**src/rtl/game_tick_ctrl.sv**
```systemverilog
// game_tick_ctrl
//   Central timing controller for the snake game. Everything runs on the
//   single 100 MHz clock. A registered pixel-enable strobe replaces the old
//   ripple-divided pixel clock. Game-logic steps are scheduled every P VGA
//   frames, where P depends on the speed level. Each step is handed to the
//   game logic through a req/ack handshake. If a step comes due while the
//   previous one is still pending, the controller flags an overrun and counts
//   it. Pause and single-step are provided for debug.
//
// Ports
//   clock100      in   system clock; all logic uses its rising edge
//   reset_n       in   asynchronous reset, active low
//   pix_en        out  one-cycle pixel-enable strobe, once every PIX_DIV cycles
//   frame_start   in   one-cycle pulse at the start of each VGA frame
//   speed         in   game speed level; P = FRAMES_MAX - speed (minimum 1)
//   pause         in   level; freezes step scheduling
//   single_step   in   pulse; issues one step while paused and idle
//   step_req      out  step request, held until step_ack
//   step_ack      in   one-cycle acknowledge from game logic
//   overrun       out  sticky: a step came due while one was still pending
//   missed_cnt    out  saturating count of overrun events
//   clear_overrun in   pulse; clears overrun and missed_cnt
module game_tick_ctrl #(
  parameter int unsigned PIX_DIV    = 4,
  parameter int unsigned SPEED_W    = 3,
  parameter int unsigned FRAMES_MAX = 8,
  parameter int unsigned MISS_W     = 4
) (
  input  logic               clock100,
  input  logic               reset_n,
  output logic               pix_en,
  input  logic               frame_start,
  input  logic [SPEED_W-1:0] speed,
  input  logic               pause,
  input  logic               single_step,
  output logic               step_req,
  input  logic               step_ack,
  output logic               overrun,
  output logic [MISS_W-1:0]  missed_cnt,
  input  logic               clear_overrun
);

  localparam int unsigned PIX_W = (PIX_DIV > 1) ? $clog2(PIX_DIV) : 1;
  localparam int unsigned FC_W  = (FRAMES_MAX > 1) ? $clog2(FRAMES_MAX) : 1;
  localparam logic [PIX_W-1:0] PIX_LAST = PIX_W'(PIX_DIV - 1);

  typedef enum logic {RUN, PAUSED} state_t;

  state_t             r_state;
  state_t             w_state_nxt;
  logic               w_run;

  logic [PIX_W-1:0]   r_pix_cnt;
  logic               r_pix_en;
  logic [FC_W-1:0]    r_fc;
  logic               r_step_req;
  logic               r_overrun;
  logic [MISS_W-1:0]  r_missed;

  logic [31:0]        w_speed;
  logic [31:0]        w_pm1;
  logic               w_due;
  logic               w_ss_go;
  logic               w_ovr_ev;

  // Pixel enable: free-running divider. The strobe is registered, so the
  // first pulse appears after the PIX_DIV-th edge following reset release.
  always_ff @(posedge clock100 or negedge reset_n) begin
    if (!reset_n) begin
      r_pix_cnt <= '0;
      r_pix_en  <= 1'b0;
    end else if (r_pix_cnt == PIX_LAST) begin
      r_pix_cnt <= '0;
      r_pix_en  <= 1'b1;
    end else begin
      r_pix_cnt <= r_pix_cnt + 1'b1;
      r_pix_en  <= 1'b0;
    end
  end

  // Run/pause FSM: state register
  always_ff @(posedge clock100 or negedge reset_n) begin
    if (!reset_n) r_state <= RUN;
    else          r_state <= w_state_nxt;
  end

  // Run/pause FSM: next state
  always_comb begin
    w_state_nxt = r_state;
    if (pause) w_state_nxt = PAUSED;
    else       w_state_nxt = RUN;
  end

  // Run/pause FSM: outputs
  always_comb begin
    w_run = 1'b0;
    if (r_state == RUN) w_run = 1'b1;
  end

  // Step period minus one. Speeds at or beyond FRAMES_MAX clamp to P = 1.
  always_comb begin
    w_speed = 32'(speed);
    w_pm1   = '0;
    if (w_speed < FRAMES_MAX) w_pm1 = FRAMES_MAX - 32'd1 - w_speed;
  end

  // The >= comparison lets a speed-up mid-period fire on the next frame
  // instead of waiting for the counter to wrap.
  assign w_due    = w_run & frame_start & (32'(r_fc) >= w_pm1);
  assign w_ss_go  = ~w_run & single_step & ~r_step_req;
  assign w_ovr_ev = w_due & r_step_req & ~step_ack;

  // Frame counter advances only while running and holds its value in pause
  always_ff @(posedge clock100 or negedge reset_n) begin
    if (!reset_n) begin
      r_fc <= '0;
    end else if (w_run && frame_start) begin
      if (w_due) r_fc <= '0;
      else       r_fc <= r_fc + 1'b1;
    end
  end

  // A due step coinciding with an ack consumes the old request and issues the
  // new one, so the due/single-step term takes priority over the ack.
  always_ff @(posedge clock100 or negedge reset_n) begin
    if (!reset_n) begin
      r_step_req <= 1'b0;
    end else if (w_due || w_ss_go) begin
      r_step_req <= 1'b1;
    end else if (step_ack) begin
      r_step_req <= 1'b0;
    end
  end

  // Overrun bookkeeping. An event in the same cycle as a clear wins, and the
  // count restarts at one.
  always_ff @(posedge clock100 or negedge reset_n) begin
    if (!reset_n) begin
      r_overrun <= 1'b0;
      r_missed  <= '0;
    end else if (w_ovr_ev) begin
      r_overrun <= 1'b1;
      if (clear_overrun)       r_missed <= MISS_W'(1);
      else if (r_missed != '1) r_missed <= r_missed + 1'b1;
    end else if (clear_overrun) begin
      r_overrun <= 1'b0;
      r_missed  <= '0;
    end
  end

  assign pix_en     = r_pix_en;
  assign step_req   = r_step_req;
  assign overrun    = r_overrun;
  assign missed_cnt = r_missed;

endmodule
```
**config.mk**
```make
export PLATFORM = ihp-sg13g2
export DESIGN_NAME = game_tick_ctrl
export DESIGN_NICKNAME = d
export VERILOG_FILES = /design/src/rtl/game_tick_ctrl.sv
export SDC_FILE = /design/constraint.sdc
export NUM_CORES = 1
export LEC_CHECK = 0
export ABC_AREA = 1
export BUFFER_PORTS_ARGS = -buffer_cell sg13g2_buf_2
export CORE_AREA = 18 18 81 84
export DETAILED_ROUTE_END_ITERATION = 12
export DIE_AREA = 0 0 99 102
export HOLD_SLACK_MARGIN = 0.03
export PLACE_DENSITY = 0.5
export SLEW_MARGIN = 20
export SYNTH_ARGS = -nofsm -noshare
export SYNTH_HDL_FRONTEND = slang
export SYNTH_SLANG_ARGS = --single-unit
export TNS_END_PERCENT = 50
```
**constraint.sdc**
```tcl
create_clock -name clock100 -period 2.1 [get_ports clock100]
set_clock_uncertainty 0.05 [all_clocks]
set_input_delay 0.21 -clock clock100 [delete_from_list [all_inputs] [get_ports clock100]]
set_output_delay 0.21 -clock clock100 [all_outputs]
set_load 0.02 [all_outputs]
```
Yosys cells after proc, flatten, opt, wreduce, memory -nomap -nowiden:

Index checks and enable logic that the tools add are counted.

* bits in registers: 13
* output and inout bits: 7
* bits of input ports: 10
* logic and storage cells: 41

* $add $sub $neg: 4
* muxes and demuxes: 13
* equal/unequal tests: 2
* reduce and logical (&&, ||, !) cells: 6
* order comparisons: 1
* bitwise gates (word level): 8

Operator list (count)
* $ge A3 B32 Y1: 1
* $mux W4: 4
* $mux W1: 7
* $and A1 B1 Y1: 6
* $reduce_bool A2 Y1: 3
* $add A4 B1 Y4 const B: 1
* $ne A4 B4 Y1 const B: 1
* $sub A3 B3 Y4 const A: 1
* $add A3 B1 Y3 const B: 1
* $mux W3: 1
* $add A2 B1 Y2 const B: 1
* $eq A2 B2 Y1 const B: 1
* $mux W2: 1
* $not A1 Y1: 2
* $reduce_and A2 Y1: 1
* $logic_and A1 B1 Y1: 1
* $logic_or A1 B1 Y1: 1

Longest topological paths before layout:

* word-level depth: 7
* depth in mapped cells: 8
* mapped depth without buffers: 8

Worst setup path after synthesis:

Ideal clock, no wire load.

* path kind: input to register
* from: input port frame_start
* to: register r_missed[2] (netlist: missed_cnt[2])
* stages on the path: 6
* arrival: 672 ps
* data required time: 1931 ps
* path buffers: 0
* slack: 1259 ps
* setup time: 119 ps
* path through: nand2_2 -> nor2_2 -> nor2b_2 -> nand3_1 -> nor2b_1 -> nor2_1

* word-level cells in the longest chain between the ends: 6
* elaborated cells on any way between the ends: 7
* classes of those cells: mux (1); bitwise (4); reduce/logical (2)

Ends and longest elaborated chain
* start, declared: line 32 `input logic frame_start,`
* $and A1 B1 Y1 (*) (2 in a row): line 109 `assign w_due = w_run & frame_start & (32'(r_fc) >= w_pm1);`
* $and A1 B1 Y1 (*) (2 in a row): line 111 `assign w_ovr_ev = w_due & r_step_req & ~step_ack;`
* $reduce_bool A2 Y1 (no line)
* $reduce_and A2 Y1 (no line)
* end signal, assigned: line 144 `else if (r_missed != '1) r_missed <= r_missed + 1'b1;`
* end, declared: line 58 `logic [MISS_W-1:0] r_missed;`

Mark *: on every way between the ends. The rest lies on a longest branch, timed or not.
A chain may end at the register's enable or synchronous reset.

Final worst setup path:

* from: register r_fc[0]
* to: register r_missed[2] (netlist: missed_cnt[2])

* word-level cells in the longest chain between the ends: 6
* elaborated cells on any way between the ends: 7
* classes of those cells: order compare (1); mux (1); bitwise (3); reduce/logical (2)

Ends and longest elaborated chain
* start, declared: line 55 `logic [FC_W-1:0] r_fc;`
* start signal, assigned: line 119 `else r_fc <= r_fc + 1'b1;`
* $ge A3 B32 Y1 (*): line 109
* $and A1 B1 Y1 (*): line 109
* $and A1 B1 Y1 (*) (2 in a row): line 111
* $reduce_bool A2 Y1 (no line)
* $reduce_and A2 Y1 (no line)

Marks and branches as above.

==> metrics.csv <==
metric,value,unit
crit path launch type,flip-flop,
Post-Syn Area per Cell,15.7,um^2
mux contribution to synthesized area,0,%
reported max-cap violation count,0,
Cells after Synth,69,
Core ar.,4010,um^2
largest family of logic cells by synthesized area,simple AND/OR/NAND/NOR gates,
sequential share of the synthesized area,58.9,%
final setup fails,0,
Max Freq,1.04,GHz
CTS Buf Count,3,
period utilization,45.9,%
min-delay src,pause,
slack of the critical path,1.14,ns
Pwr per Cell Area,426,nW/um^2
Synth Register Bits,13,
die height,102,um
Post-Syn Area,1080,um^2
status,finished clean,
post-synthesis compound-gate area fraction,6.71,%
Metal4 wire length,0,um
synth warn,1,
Taps Inserted,0,
RSZ-0062 raised after global routing,no,
Leak,0.172,uW
worst min path class,input port to flip-flop,
site row count,17,
clock share of power,15.3,%
worst r2r src,r_fc[0],
CTS clock-pin slew for the worst setup and hold paths,0.08,ns
count of cell types in the netlist,15,
first-pass GRT wire length,2990,um
share of layout cells above drive strength 1,25.6,%
"setup slack, reg-to-reg",1.14,ns
xor and xnor area share after synthesis,1.34,%
IO Port Bufs,16,
Combinational Power Share,12.5,%
H-tree levels,1,
# resized after CTS,0,
Critical Path AT,0.98,ns
number of global-route vias before repair,499,
setup TNS,0,ns
simple-gate share of the synthesized area,26.0,%
initial antenna violation count,0,
Max Slew Vio Count,0,
Setup Buffers After CTS,0,
Final min period,0.963,ns
max-fanout violation count,0,
sequential cell fraction of total power,72.2,%
Starting Density,27.0,%
Hold Path Depth,1,
final-report hold violation count,0,
Ant. Diodes,0,
CTS root buf,buf_2,
clock latency on the worst-skew pair,0.18,ns
nets,101,
Iteration-0 DRC Markers,36,
RD Place Congestion,0.467,
synthesized net count,79,
Worst Hold End,r_state,
sw power,107,uW
CP max FO,7,
Internal Power,432,uW
Routed wire per std cell,19.7,um
Routed Antenna Nets,0,
IO Count,17,
CTS tree,done,
vias per cell,5.06,
drt pass-1 iters,2,
clk sink count,13,
Register-to-Register Path Depth,8,
total global-route track usage,2.80,%
Die X,99,um
hold buffer count at CTS,0,
total gr overflow,0,
clock buffer depth,2,
via count,455,
largest net degree at the start of global routing,9,
die area,10100,um^2
Sw Share,19.8,%
hpwl dp,1440,um
Crit Path Category,flip-flop to flip-flop,
WP data required,2.11,ns
worst reg2reg endpoint,missed_cnt[2],
Post-Route WL,1780,um
maximum VDD drop,0.00172,V
Max-slew headroom,92.8,%
Layout area overhead,17.1,%
Crit. End Element,flip-flop,
WL Metal2,998,um
Place WS,1.09,ns
wire length on Metal3,776,um
DRC Markers,0,
Least-Margin Pin Slew,0.179,ns
[power by group through the flow]
stage	Clock [uW]	Combinational [uW]	Sequential, uW
after floorplan	0	39.0	398
after global placement	0	68.5	397
after detailed placement	0	69.3	397
after CTS	84.7	69.4	390
after global routing	97.4	79.1	393
final	82.4	67.2	389
[worst max-delay path by stage]
stage	startpoint	end	cells past startpoint
finish	r_fc[0]	missed_cnt[2]	8
global route	r_fc[0]	missed_cnt[2]	7
CTS	r_fc[0]	missed_cnt[2]	8
detailed placement	frame_start	missed_cnt[2]	8
global placement	frame_start	missed_cnt[2]	8
floorplan	frame_start	missed_cnt[2]	6
[layout make-up]
type / count / area (um^2)
Sequential cell: 13 / 637
Inverter: 13 / 76.2
Timing Repair Buffer: 17 / 152
Clock inverter: 1 / 5.44
Fill cell: 291 / 2740
Clock buffer: 3 / 27.2
Multi-Input combinational cell: 43 / 368
[logic make-up after synthesis]
kind of cell / count (synthesis)
and+or+nand+nor: 34
xor gates and xnor gates: 1
buffers and inverters: 13
DFF: 13
AOI/OAI and AO/OA: 8
[worst max-delay path, stage by stage (launching register included)]
cell and delay, ns:
dfrbpq_1 0.24, nor2_1 0.06, nor2_1 0.05, nor2_1 0.04, nor2b_2 0.11, nand2_1 0.13
nand2_1 0.06, nand2_1 0.05, nor2_1 0.06
[routing by layer]
metal | vias to the layer above | share of wire (%) | GRT usage (%)
Metal1 | 269 | - | -
Metal2 | 186 | 56 | 7.15
Metal3 | 0 | 44 | 4.31
Metal4 | 0 | 0 | 0
Metal5 | - | 0 | 0
[through the flow]
step / power (uW) / utilization, % / std cells / hold slack [ns] / area (um^2)
final: 539 / 31.6 / 90 / 0.0659 / 1270
after global routing: 569 / 31.6 / 90 / 0.0394 / 1270
after CTS: 544 / 31.6 / 90 / 0.0599 / 1270
after detailed placement: 466 / 30.8 / 86 / 0.212 / 1230
after global placement: 465 / 30.8 / 86 / 0.209 / 1230
after floorplan: 437 / - / 69 / 0.192 / 1080
[cells in the mapped netlist, drive strengths merged]
cell type | instances | area share [%]
a21oi | 7 | 5.9
dfrbpq | 13 | 59
inv | 13 | 7.0
nand2 | 12 | 8.4
nand3 | 6 | 5.0
nand3b | 1 | 1.2
nor2 | 11 | 7.7
nor2b | 2 | 2.0
nor3 | 2 | 1.7
o21ai | 1 | 0.84
xor2 | 1 | 1.3
[cells in the final DEF, fill, tap and decap left out]
master,Yosys,layout
buf_2,0,19
a21oi_1,7,7
nand3_1,6,6
nor2b_2,1,1
nand2_1,11,11
nor2_1,10,10
xor2_1,1,1
inv_1,12,13
buf_1,0,1
nand2_2,1,1
nor2_2,1,1
o21ai_1,1,1
nor2b_1,1,1
dfrbpq_1,13,13
nor3_1,2,2
inv_4,1,1
nand3b_1,1,1
[flip-flops by register name, summed over array words and instances (netlist names)]
| register | count |
|---|---|
| r_pix_cnt | 2 |
| pix_en | 1 |
| missed_cnt | 4 |
| step_req | 1 |
| r_state | 1 |
| r_fc | 3 |
| overrun | 1 |
No activity file was read; power rests on OpenSTA's default activity.
